<file path="src/rtl/riscv_pkg.sv">
// Shared fetch-side definitions: architectural width, canonical NOP,
// fetch FSM states and the fetch buffer entry layout.
package riscv_pkg;

  localparam int XLEN = 32;
  localparam logic [XLEN-1:0] NOP_INST = 32'h0000_0013;

  typedef enum logic [0:0] {
    RUN   = 1'b0,
    FAULT = 1'b1
  } fetch_state_e;

  typedef struct packed {
    logic [XLEN-1:0] pc;
    logic [XLEN-1:0] inst;
  } fetch_entry_t;

  function automatic logic is_word_aligned(input logic [XLEN-1:0] addr);
    return (addr[1:0] == 2'b00);
  endfunction

endpackage

</file>
<file path="src/rtl/fetch_buffer.sv">
// Small synchronous FIFO of {pc, inst} fetch entries; flush beats push and pop.
// A push into a full buffer is accepted only when a pop frees the head slot in the same cycle.
module fetch_buffer
  import riscv_pkg::*;
#(
  parameter int DEPTH = 2,
  parameter int CNT_W = $clog2(DEPTH) + 1
) (
  input  logic               clk,
  input  logic               rst_n,
  input  logic               i_push,
  input  fetch_entry_t       i_push_entry,
  input  logic               i_pop,
  input  logic               i_flush,
  output logic [CNT_W-1:0]   o_count,
  output logic               o_full,
  output logic               o_empty,
  output fetch_entry_t       o_head
);

  localparam int PTR_W = $clog2(DEPTH);
  localparam logic [CNT_W-1:0] FULL_CNT = CNT_W'(DEPTH);

  fetch_entry_t     r_mem [DEPTH];
  logic [PTR_W-1:0] r_wr_ptr;
  logic [PTR_W-1:0] r_rd_ptr;
  logic [CNT_W-1:0] r_count;
  logic             w_do_push;
  logic             w_do_pop;

  assign o_count = r_count;
  assign o_full  = (r_count == FULL_CNT);
  assign o_empty = (r_count == {CNT_W{1'b0}});
  assign o_head  = r_mem[r_rd_ptr];

  // Qualify push/pop against occupancy
  always_comb begin
    w_do_pop  = i_pop && !o_empty;
    w_do_push = i_push && (!o_full || w_do_pop);
  end

  // Storage, pointers and occupancy
  always_ff @(posedge clk or negedge rst_n) begin
    if (!rst_n) begin
      r_wr_ptr <= {PTR_W{1'b0}};
      r_rd_ptr <= {PTR_W{1'b0}};
      r_count  <= {CNT_W{1'b0}};
      for (int i = 0; i < DEPTH; i++) begin
        r_mem[i] <= '0;
      end
    end else if (i_flush) begin
      r_wr_ptr <= {PTR_W{1'b0}};
      r_rd_ptr <= {PTR_W{1'b0}};
      r_count  <= {CNT_W{1'b0}};
    end else begin
      if (w_do_push) begin
        r_mem[r_wr_ptr] <= i_push_entry;
        r_wr_ptr        <= r_wr_ptr + 1'b1;
      end
      if (w_do_pop) begin
        r_rd_ptr <= r_rd_ptr + 1'b1;
      end
      case ({w_do_push, w_do_pop})
        2'b10:   r_count <= r_count + 1'b1;
        2'b01:   r_count <= r_count - 1'b1;
        default: r_count <= r_count;
      endcase
    end
  end

endmodule

</file>
<file path="src/rtl/inst_fetch.sv">
// Instruction fetch initiator: owns the fetch PC, reads the single-cycle ROM,
// buffers returned words and hands them to decode over valid/ready.
module inst_fetch
  import riscv_pkg::*;
#(
  parameter logic [31:0] RESET_PC  = 32'h0000_0000,
  parameter int          MEM_WORDS = 256,
  parameter int          BUF_DEPTH = 2
) (
  input  logic        clk,
  input  logic        rst_n,
  output logic        rom_read_enable,
  output logic [31:0] rom_addr,
  input  logic [31:0] rom_inst,
  input  logic        redirect_valid,
  input  logic [31:0] redirect_pc,
  output logic        if_valid,
  input  logic        if_ready,
  output logic [31:0] if_inst,
  output logic [31:0] if_pc,
  output logic        fetch_fault
);

  localparam int CNT_W = $clog2(BUF_DEPTH) + 1;
  localparam logic [XLEN-1:0] MEM_WORDS_W = XLEN'(MEM_WORDS);

  fetch_state_e     r_state;
  logic [XLEN-1:0]  r_fetch_pc;
  logic             r_fault;

  logic [CNT_W-1:0] w_count;
  logic             w_full;
  logic             w_empty;
  fetch_entry_t     w_head;
  fetch_entry_t     w_push_entry;
  logic             w_pop;
  logic             w_issue;
  logic             w_in_range;

  fetch_buffer #(
    .DEPTH (BUF_DEPTH),
    .CNT_W (CNT_W)
  ) u_fetch_buffer (
    .clk          (clk),
    .rst_n        (rst_n),
    .i_push       (w_issue),
    .i_push_entry (w_push_entry),
    .i_pop        (w_pop),
    .i_flush      (redirect_valid),
    .o_count      (w_count),
    .o_full       (w_full),
    .o_empty      (w_empty),
    .o_head       (w_head)
  );

  // Issue decision, range check and the entry captured on issue
  always_comb begin
    w_in_range = ({2'b00, r_fetch_pc[XLEN-1:2]} < MEM_WORDS_W);
    w_pop      = !w_empty && if_ready && !redirect_valid;
    case (r_state)
      RUN:     w_issue = !redirect_valid && (!w_full || (!w_empty && if_ready));
      FAULT:   w_issue = 1'b0;
      default: w_issue = 1'b0;
    endcase
    w_push_entry.pc = r_fetch_pc;
    if (w_in_range) begin
      w_push_entry.inst = rom_inst;
    end else begin
      w_push_entry.inst = NOP_INST;
    end
  end

  assign rom_read_enable = w_issue && w_in_range;
  assign rom_addr        = r_fetch_pc;
  assign fetch_fault     = r_fault;
  assign if_valid        = !w_empty;
  assign if_inst         = w_empty ? NOP_INST : w_head.inst;
  assign if_pc           = w_empty ? RESET_PC : w_head.pc;

  // Fetch FSM: redirect outranks sequential advance; only an aligned redirect leaves FAULT
  always_ff @(posedge clk or negedge rst_n) begin
    if (!rst_n) begin
      r_state    <= RUN;
      r_fetch_pc <= RESET_PC;
      r_fault    <= 1'b0;
    end else if (redirect_valid) begin
      r_fetch_pc <= redirect_pc;
      if (is_word_aligned(redirect_pc)) begin
        r_state <= RUN;
        r_fault <= 1'b0;
      end else begin
        r_state <= FAULT;
        r_fault <= 1'b1;
      end
    end else begin
      case (r_state)
        RUN: begin
          if (w_issue) begin
            r_fetch_pc <= r_fetch_pc + 32'd4;
          end
        end
        FAULT: r_fetch_pc <= r_fetch_pc;
        default: begin
          r_state <= RUN;
          r_fault <= 1'b0;
        end
      endcase
    end
  end

endmodule

</file>
<file path="config.mk">
export PLATFORM = ihp-sg13g2
export DESIGN_NAME = inst_fetch
export DESIGN_NICKNAME = d
export VERILOG_FILES = /design/src/rtl/riscv_pkg.sv /design/src/rtl/fetch_buffer.sv /design/src/rtl/inst_fetch.sv
export SDC_FILE = /design/constraint.sdc
export NUM_CORES = 1
export LEC_CHECK = 0
export ABC_AREA = 1
export BUFFER_PORTS_ARGS = -buffer_cell sg13g2_buf_2
export CORE_ASPECT_RATIO = 0.8
export CORE_MARGIN = 20
export CORE_UTILIZATION = 51
export CTS_BUF_LIST = sg13g2_buf_8
export DETAILED_ROUTE_END_ITERATION = 12
export PLACE_DENSITY = 0.82
export SLEW_MARGIN = 30
export SYNTH_ARGS = -nofsm -noshare
export SYNTH_HDL_FRONTEND = slang
export SYNTH_SLANG_ARGS = --single-unit
</file>
<file path="constraint.sdc">
create_clock -name clk -period 2.4 [get_ports clk]
set_input_delay 0 -clock clk [delete_from_list [all_inputs] [get_ports clk]]
set_output_delay 0 -clock clk [all_outputs]
set_load 0.02 [all_outputs]
</file>
==> results of run 1 <==
## timing repair
item / CTS / global route
hold endpoints to repair: 97 / 0
pin swaps: 8 / 7
endpoints found under the setup margin: 4 / 11
gates resized for setup: 1 / 4
hold buffers: 67 / 0
setup buffers: 25 / 3
gates cloned: 0 / 0
## kinds of logic after synthesis
group                  count (synthesis)  share of synthesized area, %
AO/OA/AOI/OAI                        306                         19.46
XOR/XNOR                              12                         1.198
buffers and inverters                206                         8.961
flip-flops                           165                         55.60
multiplexers                           6                        0.7488
AND/OR/NAND/NOR                      258                         14.03
## metal layers
metal,GRT usage [%],vias to the layer above
Metal1,-,3938
Metal2,24.78,3447
Metal3,16.08,166
Metal4,0.1714,10
Metal5,0,-
## critical path, stage by stage, from the launching register on
cell,delay [ns]
dfrbpq_2,0.20
inv_2,0.05
nor3_2,0.12
nand4_1,0.17
nor3_2,0.14
nand4_1,0.11
buf_2,0.11
nor3_2,0.11
nand4_1,0.18
nor3_2,0.12
nand4_1,0.16
nor3_2,0.14
nand3_1,0.16
nor3_2,0.17
nand2_2,0.08
buf_1,0.08
nand3_1,0.04
nand2_1,0.04
## final cells by class
cell class / instances / area share [%]
Sequential cell: 165 / 43.11
Multi-Input combinational cell: 582 / 27.47
Clock buffer: 49 / 6.158
Clock inverter: 6 / 0.1740
Timing Repair Buffer: 389 / 19.93
Inverter: 108 / 3.152
## sequential cells by signal, indices dropped and copies added (netlist names)
signal and count:
fetch_fault 1, rom_addr 32, u_fetch_buffer.o_count 2, u_fetch_buffer.r_mem 128, u_fetch_buffer.r_rd_ptr 1, u_fetch_buffer.r_wr_ptr 1
## through the flow
stage	setup TNS [ns]	hold WS [ns]	std cells	worst slack [ns]	power, mW
6_report	0	0.02865	1299	0.09890	10.36
5_1_grt	-0.1355	0.02777	1299	-0.06127	10.85
4_1_cts	0	0.01763	1301	0.01305	10.38
3_5_place_dp	-0.2083	0.1903	1154	-0.08685	7.995
3_3_place_gp	0	0.1897	1154	0.08666	7.892
2_1_floorplan	-0.2701	0.09701	953	-0.1077	6.935
## power by group through the flow
stage               logic [mW]  registers (mW)  clock network, mW
floorplan                 1.60            5.34                  0
global placement          2.46            5.43                  0
detailed placement        2.53            5.47                  0
CTS                       2.62            5.44               2.32
global route              2.91            5.51               2.43
finish                    2.60            5.44               2.32
## how the worst max path moves through the flow
stage,start,end,slack (ns),cells past startpoint
5_1_grt,rom_addr[2],rom_addr[31],-0.06,17
3_3_place_gp,rom_addr[3],rom_addr[31],0.09,16
6_report,rom_addr[5],rom_addr[30],0.1,17
2_1_floorplan,rom_addr[3],rom_addr[31],-0.11,16
3_5_place_dp,rom_addr[5],rom_addr[31],-0.09,16
4_1_cts,rom_addr[5],rom_addr[31],0.01,16
## cells in the final DEF, fill, tap and decap left out
master / instances
buf_8: 49
nor2_1: 105
nand3b_1: 2
mux2_1: 6
a21oi_1: 154
buf_1: 151
dfrbpq_2: 4
xnor2_1: 12
nor3_1: 1
nand4_1: 9
inv_1: 112
nor2_2: 1
nor3_2: 6
a22oi_1: 28
o21ai_1: 123
and2_1: 1
a21o_1: 1
nand2b_1: 7
dlygate4sd3_1: 67
nand2_1: 100
nand3_1: 23
dfrbpq_1: 161
nand2_2: 3
buf_2: 171
inv_2: 2
==> out/metrics.yaml, run 1 <==
ys_ff_latch: 165
die-width_um: 228.8
outcome: "finished, violations left"
p_per_area_nw_per_um2: 552.2
num-fill-cells: 1354
antenna_cells: 0
setup_viol: 0
postPlaceCellArea_um2: 16310
period_minus_slack_ns: 2.301
fin_nets: 1363
p_int_mw: 7.572
synth_nets: 1021
fin_util_pct: 67.66
tightest_slew_ns: 0.3618
cp_max_fo: 4
ir_drop_v: 0.01371
port_buffers: 166
cts_buffers: 49
synth_top_area_cell: "dfrbpq_1"
fmax_ghz: 0.4346
firstDrtPassIters: 5
grt_overflow_total: 0
clock_latency_ns: 0.30
synth_cells: 953
postRouteWirelength_mm: 33.34
end_kind: "register"
max_cap_violations: 0
cts_sinks: 165
htree_levels: 5
regArea_um2: 8090
ys_seq_area_share_pct: 55.60
switching_share_pct: 26.94
netlist_top_cells_count: "165 x dfrbpq_1, 154 x a21oi_1, 123 x o21ai_1, 107 x inv_1, 105 x nor2_1"
cp-start-kind: "register"
cts_tree: "done"
io_pins: 167
fin_skew_ns: 0.006838
syn-cell-area_um2: 14540
drv_slew: 0
area_growth_pct: 29.09
rows: 39
cp.required_ns: 2.59
ys_warn_count: 1
synthFlopType: "dfrbpq_1"
yosys.area.top_type_share_pct: 55.60
finalHoldViolCount: 0
grt_pass1_wl_mm: 51.30
drc: 0
start_util_pct: 52.41
hpwl_mm: 24.61
yosys-top-cells-area: "dfrbpq_1 56%, a21oi_1 9.6%, o21ai_1 7.7%"
rr_worst_depth: 17
grt_pass1_vias: 7637
comb_power_share_pct: 25.1
antenna_found_initial: 0
synth_cell_types: 22
cts_buffer_depth: 3
ant_nets: 0
die_area_um2: 43700
regToRegStartpoint: "rom_addr[5]"
via_count: 7561
route.top_layer_used: "Metal5"
hold_class: "in -> async"
die_height_um: 191.0
p_sw_mw: 2.792
num_tap_cells: 0
drtIter0Drc: 545
fin_area_um2: 18770
rrSetupSlack_ns: 0.1
metal2_length_mm: 17.61
syn_avg_cell_area_um2: 15.26
violations: "fanout limit"
wl_per_cell_um: 25.67
clockPowerShare_pct: 22.3
grt_max_degree: 17
wl_metal4_um: 926
clockRootBuffer: "buf_8"
coreArea_um2: 27740
clkTransAtPathRegs_ns: 0.03
finalWeightedCongestion: 0.5260
finalCritPeriodShare_pct: 95.88
wl_metal3_mm: 14.77
pwr-share-seq_pct: 52.5
regToRegEndpoint: "rom_addr[30]"
p_leak_nw: 694.4
multi_input_area_um2: 5157
layout-drive-gt1-share_pct: 18.17
crit_type: "reg -> reg"
rsz0062_at_grt: "true"
arrival_ns: 2.49
via_per_inst: 5.821
track_usage_pct: 10.02
maxSlewHeadroom_pct: 85.57
yosysMostFrequentCell: "dfrbpq_1"
drv_fanout: 1
No activity file was read; power rests on OpenSTA's default activity.
==> run 2, diff against run 1 <==
--- a/config.mk
+++ b/config.mk
@@ -9,10 +9,11 @@
 export BUFFER_PORTS_ARGS = -buffer_cell sg13g2_buf_2
 export CORE_ASPECT_RATIO = 0.8
 export CORE_MARGIN = 20
-export CORE_UTILIZATION = 51
+export CORE_UTILIZATION = 39
 export CTS_BUF_LIST = sg13g2_buf_8
 export DETAILED_ROUTE_END_ITERATION = 12
-export PLACE_DENSITY = 0.82
+export PLACE_DENSITY = 0.66
+export SETUP_SLACK_MARGIN = 0.3
 export SLEW_MARGIN = 30
 export SYNTH_ARGS = -nofsm -noshare
 export SYNTH_HDL_FRONTEND = slang
==> run 2 against run 1 <==
  * The flow still finishes with violations (fanout limit)
  * Largest cell class unchanged
  * Critical path type unchanged
  * Worst setup slack gained 0.036 ns
  * Flip-flop and latch count stayed put
  * First-iteration DRC count shrank 38%
  * Sequential power is essentially flat
  * Largest power group unchanged
  * Final area shrank 0.32%
==> out/metrics.yaml, run 2 (synthesized netlist as in run 1, its figures left out) <==
tightest_slew_ns: 0.5224  # +0.1606 ns
clock_latency_ns: 0.30  # about the same
hpwl_mm: 25.09  # +1.9%
coreArea_um2: 35850  # +29%
post-place-ws_ns: 0.01465  # +0.1015 ns
path_buf_inv: 7  # +4
fin_nets: 1350  # -0.95%
cts_tree: "done"
clockPowerShare_pct: 22.6  # +0.3 points
ir_drop_v: 0.007676  # -44%
maxSlewHeadroom_pct: 79.17  # -6.4 points
p_int_mw: 7.573  # about the same
grt_max_degree: 17  # unchanged
die-width_um: 255.9  # +12%
postPlaceCellArea_um2: 16300  # about the same
cp.required_ns: 2.57  # -0.02 ns
clockRootBuffer: "buf_8"
grt_pass1_vias: 7561  # -1.0%
wl_per_cell_um: 25.82  # +0.58%
setup_viol: 0  # unchanged
num_tap_cells: 0  # unchanged
fin_skew_ns: 0.005400  # -0.001439 ns
crit_family: "simple AND/OR/NAND/NOR gates"
drc: 0  # unchanged
area_growth_pct: 28.68
pwr-share-seq_pct: 52.5  # about the same
clkTransAtPathRegs_ns: 0.03  # about the same
max_cap_violations: 0  # unchanged
cp-start-kind: "register"
p_per_area_nw_per_um2: 552.4  # about the same
drtIter0Drc: 336  # -38%
port_buffers: 166  # unchanged
antenna_cells: 0  # unchanged
final_cell_mix: "181 x buf_2, 161 x dfrbpq_1, 154 x a21oi_1, 126 x buf_1, 123 x o21ai_1"
num-fill-cells: 2072  # +53%
layout-drive-gt1-share_pct: 19.21  # +1.0 points
comb_power_share_pct: 24.9  # -0.2 points
finalWorstSetupSlack_ns: 0.1345  # +0.03557 ns
arrival_ns: 2.44  # -0.05 ns
layout.cells.non_filler: 1286  # -1.0%
grt_overflow_total: 0  # unchanged
switching_share_pct: 26.71  # -0.23 points
crit_type: "reg -> reg"
cp_max_fo: 3  # -1
worstPathCellList: "nand2_2 > nor3_2 > nand4_1 > nor3_2 > nand4_1 > buf_2 > nor3_2 > nand4_1 > buf_2 > nor3_2 > nand4_1 > buf_1 > buf_2 > buf_1 > buf_1 > buf_2 > o21ai_1 > nand2b_1 > o21ai_1"
p_sw_mw: 2.760  # -1.1%
firstDrtPassIters: 5  # unchanged
outcome: "finished, violations left"
critPathMaxStageDelay_ns: 0.19  # about the same
ant_nets: 0  # unchanged
p_leak_nw: 1185  # +71%
fin_area_um2: 18710  # -0.32%
largest_register: "u_fetch_buffer.r_mem"
period_minus_slack_ns: 2.266  # -0.03557 ns
slowest_stage: "dfrbpq_2"
finalPower_mw: 10.33  # -0.28%
grt_pass1_wl_mm: 50.67  # -1.2%
fmax_ghz: 0.4414  # +1.6%
rsz0062_at_grt: "true"
rows: 44  # +13%
cts_buffers: 49  # unchanged
drv_fanout: 1  # unchanged
finalHoldViolCount: 0  # unchanged
drv_slew: 0  # unchanged
die_height_um: 212.7  # +11%
end_kind: "register"
start_util_pct: 40.56  # -12 points
largest_reg_flops: 128  # unchanged
dp_cells: 1150  # -0.35%
die_area_um2: 54420  # +25%
final_common_cell: "buf_2"
postRouteWirelength_mm: 33.20  # -0.43%
via_per_inst: 5.680  # -2.4%
via_count: 7304  # -3.4%
finalCritPeriodShare_pct: 94.40  # -1.5 points
finalWeightedCongestion: 0.5338  # +1.5%
hold_class: "in -> reg"
io_pins: 167  # unchanged
antenna_found_initial: 0  # unchanged
cts_buffer_depth: 3  # unchanged
hold_ws_ns: 0.04340  # +0.01475 ns
htree_levels: 5  # unchanged
violations: "fanout limit"
cts_sinks: 165  # unchanged
track_usage_pct: 7.976  # -2.0 points
[run 2: cell count changes in the layout (fill, tap and decap cells not counted)]
cell           delta
buf_1            -25
buf_2            +10
dlygate4sd3_1     +1
buf_4             +1
[run 2: power by group through the flow]
stage / Combinational (mW) / Sequential, mW / Clock [mW]
after detailed placement: 2.52 / 5.46 / 0
after global routing: 2.89 / 5.50 / 2.48
after floorplan: 1.60 / 5.34 / 0
after CTS: 2.61 / 5.43 / 2.36
after global placement: 2.49 / 5.44 / 0
final: 2.57 / 5.42 / 2.34
[run 2: final timing paths]
path                                           from                  endpoint  slack, ns  cells after the start
max                                     rom_addr[3]              rom_addr[25]       0.13                     19
min                                        if_ready   u_fetch_buffer.r_rd_ptr       0.04                      5
max reg2reg                             rom_addr[3]              rom_addr[25]       0.13                     19
min reg2reg                u_fetch_buffer.r_mem[33]  u_fetch_buffer.r_mem[33]       0.30                      2
max in group asynchronous                     rst_n  u_fetch_buffer.r_mem[90]       1.28                      5
min in group asynchronous                     rst_n   u_fetch_buffer.r_mem[7]       0.34                      2
[run 2: metrics by stage]
step           util [%]  TNS [ns]
2_1_floorplan         -   -0.2685
3_3_place_gp      45.47         0
3_5_place_dp      45.47         0
4_1_cts           52.13         0
5_1_grt           52.19  -0.09405
6_report          52.19         0
[run 2: worst reg2reg max path, stage by stage (launching register included)]
cell      delay (ns)
dfrbpq_2        0.19
nand2_2         0.07
nor3_2          0.11
nand4_1         0.17
nor3_2          0.15
nand4_1         0.12
buf_2           0.11
nor3_2          0.10
nand4_1         0.11
buf_2           0.12
nor3_2          0.08
nand4_1         0.17
buf_1           0.11
buf_2           0.07
buf_1           0.06
buf_1           0.07
buf_2           0.09
o21ai_1         0.08
nand2b_1        0.07
o21ai_1         0.07
[run 2: routing by layer]
layer	up-vias	global-route usage (%)	routed length [µm]
Metal4	0	0.1371	662
Metal5	-	0	0
Metal2	3294	18.99	17300
Metal3	98	13.39	15240
Metal1	3912	-	-
[run 2: what timing repair did]
item,in CTS,in global routing
gates resized for setup,2,4
hold buffers,68,0
pin swaps,6,6
endpoints found under the hold margin,99,0
endpoints found under the setup margin,7,9
setup buffers,11,2
[run 2: cell type report]
class / instances / area [µm²] / share of cell area [%]
sequential: 165 / 8090 / 43.25
multi-input combinational: 582 / 5157 / 27.56
timing repair buffer: 376 / 3681 / 19.68
clock buffer: 49 / 1156 / 6.178
inverter: 108 / 591.5 / 3.162
clock inverter: 6 / 32.66 / 0.1746
==> run 3, diff against run 2 <==
--- a/config.mk
+++ b/config.mk
@@ -5,15 +5,15 @@
 export SDC_FILE = /design/constraint.sdc
 export NUM_CORES = 1
 export LEC_CHECK = 0
-export ABC_AREA = 1
 export BUFFER_PORTS_ARGS = -buffer_cell sg13g2_buf_2
 export CORE_ASPECT_RATIO = 0.8
 export CORE_MARGIN = 20
 export CORE_UTILIZATION = 39
 export CTS_BUF_LIST = sg13g2_buf_8
 export DETAILED_ROUTE_END_ITERATION = 12
-export PLACE_DENSITY = 0.66
+export PLACE_DENSITY = 0.63
 export SETUP_SLACK_MARGIN = 0.3
+export SKIP_CTS_REPAIR_TIMING = 1
 export SLEW_MARGIN = 30
 export SYNTH_ARGS = -nofsm -noshare
 export SYNTH_HDL_FRONTEND = slang
==> constraint.sdc (replaced) <==
create_clock -name clk -period 2.8 [get_ports clk]
set_input_delay 0 -clock clk [delete_from_list [all_inputs] [get_ports clk]]
set_output_delay 0 -clock clk [all_outputs]
set_load 0.02 [all_outputs]
==> run 3 against run 2 <==
  * The run still ends with fanout limit unresolved
  * Register-to-register slack improved by 0.89 ns
  * Final area increased by 1.2%
  * Via count decreased by 4.5%
  * Area after synthesis increased by 6.2%
  * Clock skew increased by 0.0016 ns
  * Flip-flop and latch count unchanged
  * Die area increased by 5.1%
  * Clock power decreased by 15%
  * Global-route usage decreased by 0.54 points
  * Critical path depth decreased by 13
  * Clock-buffer cell count unchanged
  * Combinational power decreased by 67%
  * Critical endpoint is now rom_read_enable
==> out/metrics.yaml, run 3 <==
drv_fanout: 1  # unchanged
p_leak_nw: 1356  # +14%
rsz0062_at_grt: "false"
clock_latency_ns: 0.30  # about the same
wl_per_cell_um: 28.03  # +8.6%
track_usage_pct: 7.441  # -0.54 points
finalCritPeriodShare_pct: 70.33
finalWeightedCongestion: 0.5312  # -0.49%
largest_reg_flops: 128  # unchanged
postPlaceCellArea_um2: 16620  # +2.0%
num-fill-cells: 2216  # +6.9%
netlist_top_cells_count: "177 x nand2_1, 165 x dfrbpq_1, 106 x o21ai_1, 73 x buf_1, 64 x nand2b_1"
regToRegEndpoint: "u_fetch_buffer.r_mem[30]"
regToRegStartpoint: "rom_addr[11]"
fmax_ghz: 0.5078
regArea_um2: 8083  # about the same
dp_cells: 1066  # -7.3%
ir_drop_v: 0.003971  # -48%
hold_class: "in -> reg"
startpoint: "rom_addr[11]"
cp-start-kind: "register"
violations: "fanout limit"
wl_metal3_mm: 15.91  # +4.3%
metal2_length_mm: 16.79  # -2.9%
io_pins: 167  # unchanged
die-width_um: 262.4  # +2.6%
cts_buffer_depth: 3  # unchanged
cp_max_fo: 8  # +5
grt_pass1_vias: 7141  # -5.6%
p_per_area_nw_per_um2: 358.3  # -35%
setup_viol: 0  # unchanged
antenna_cells: 0  # unchanged
drv_slew: 0  # unchanged
grt_max_degree: 17  # unchanged
crit_type: "reg -> out"
grt_overflow_total: 0  # unchanged
max_cap_violations: 0  # unchanged
fin_skew_ns: 0.006998  # +0.001599 ns
fin_area_um2: 18930  # +1.2%
cts_tree: "done"
clockRootBuffer: "buf_8"
synth_cell_types: 29  # +32%
arrival_ns: 1.97  # -0.47 ns
synth_nets: 962  # -5.8%
coreArea_um2: 38640  # +7.8%
ys_warn_count: 1  # unchanged
antenna_found_initial: 0  # unchanged
final_cell_mix: "177 x nand2_1, 168 x buf_2, 165 x dfrbpq_1, 115 x buf_1, 106 x o21ai_1"
rows: 46  # +4.5%
postRouteWirelength_mm: 33.32  # +0.37%
via_per_inst: 5.865  # +3.3%
end_kind: "output pin"
drc: 0  # unchanged
layout.cells.non_filler: 1189  # -7.5%
cp.required_ns: 2.80  # +0.23 ns
finalHoldViolCount: 0  # unchanged
fin_nets: 1254  # -7.1%
syn_avg_cell_area_um2: 17.27  # +13%
finalWorstSetupSlack_ns: 0.8307  # +0.6962 ns
ant_nets: 0  # unchanged
syn-cell-area_um2: 15440  # +6.2%
die_height_um: 217.9  # +2.5%
layout-drive-gt1-share_pct: 21.45  # +2.2 points
die_area_um2: 57190  # +5.1%
tightest_slew_ns: 0.5499  # +0.02751 ns
min_to: "rom_addr[7]"
via_count: 6974  # -4.5%
area_growth_pct: 22.66
htree_levels: 5  # unchanged
start_util_pct: 39.94  # -0.62 points
ys_seq_area_share_pct: 52.37  # -3.2 points
grt_pass1_wl_mm: 49.47  # -2.4%
yosys.area.top_type_share_pct: 52.37  # -3.2 points
synthFlopType: "dfrbpq_1"
multi_input_area_um2: 6118  # +19%
firstDrtPassIters: 4  # -1
fin_util_pct: 49.00  # -3.2 points
maxSlewHeadroom_pct: 78.07  # -1.1 points
synth_top_area_cell: "dfrbpq_1"
drtIter0Drc: 243  # -28%
cts_sinks: 165  # unchanged
outcome: "finished, violations left"
setup_tns_ns: 0  # unchanged
clkTransAtPathRegs_ns: 0.03  # about the same
synth_cells: 894  # -6.2%
num_tap_cells: 0  # unchanged
yosysMostFrequentCell: "nand2_1"
final_common_cell: "nand2_1"
min_delay_path_depth: 4  # -1
period_minus_slack_ns: 1.969
rrSetupSlack_ns: 1.02  # +0.89 ns
post-place-ws_ns: 0.9371  # +0.9225 ns
ys_ff_latch: 165  # unchanged
port_buffers: 166  # unchanged
wl_metal4_um: 625  # -5.6%
cts_buffers: 49  # unchanged
worstHoldStart: "redirect_pc[7]"
yosys-top-cells-area: "dfrbpq_1 52%, nand2_1 8.3%, mux2_1 6.7%"
hpwl_mm: 25.04  # -0.20%
largest_register: "u_fetch_buffer.r_mem"
rr_worst_depth: 6  # -13
==> run 3: changes by cell type in the layout (fill, tap and decap cells not counted), sizes merged, moves of 5 or more <==
cell	change
buf	-24
inv	-100
nor4	+22
nor2	-99
nand3	-12
mux2	+53
a22oi	-28
nand2	+103
o21ai	-17
a21oi	-90
xnor2	+17
nand2b	+57
nor2b	+5
==> run 3: per-stage QoR <==
stage,hold WS [ns],power (mW)
2_1_floorplan,0.09701,4.472
3_3_place_gp,0.1664,4.742
3_5_place_dp,0.1675,4.751
4_1_cts,-0.1654,6.756
5_1_grt,0.2112,7.035
6_report,0.2365,6.785
==> run 3: where the power goes <==
group          switching [mW]  internal [mW]  total [mW]
clock                   0.712           1.29        2.00
sequential              0.187           3.74        3.93
combinational           0.417          0.441       0.858
==> run 3: worst max-delay path by stage <==
stage | endpoint | cells past startpoint | slack (ns)
floorplan | u_fetch_buffer.r_mem[2] | 7 | 1.56
global placement | u_fetch_buffer.r_mem[12] | 6 | 1.01
detailed placement | u_fetch_buffer.r_mem[92] | 6 | 0.94
CTS | rom_read_enable | 6 | 0.69
global route | rom_read_enable | 6 | 0.58
finish | rom_read_enable | 6 | 0.83
==> run 3: logic make-up (layout without fill, tap and decap cells) <==
group / count (synthesis) / after routing / synth area share (%)
buffers and inverters: 121 / 416 / 7.993
XOR/XNOR: 33 / 33 / 3.103
AND/OR/NAND/NOR: 345 / 345 / 19.47
flip-flops: 165 / 165 / 52.37
multiplexers: 59 / 59 / 6.959
AO/OA/AOI/OAI: 171 / 171 / 10.11
==> run 3: worst max-delay path, stage by stage, from the launching register on <==
cell and delay [ns]:
dfrbpq_1 0.23, nor4_2 0.19, nand4_1 0.18, nor4_2 0.46, buf_1 0.34, and2_1 0.15, buf_2 0.10
==> run 3: cell type report <==
class	instances	share of cell area, %
Sequential cell	165	42.69
Clock inverter	5	0.1437
Timing Repair Buffer	353	18.49
Multi-Input combinational cell	608	32.31
Inverter	9	0.2587
Clock buffer	49	6.104
==> run 3: routing by layer <==
metal | GRT usage, % | share of wire [%]
Metal5 | 0 | 0
Metal4 | 0 | 1.9
Metal3 | 13.26 | 48
Metal2 | 16.82 | 50
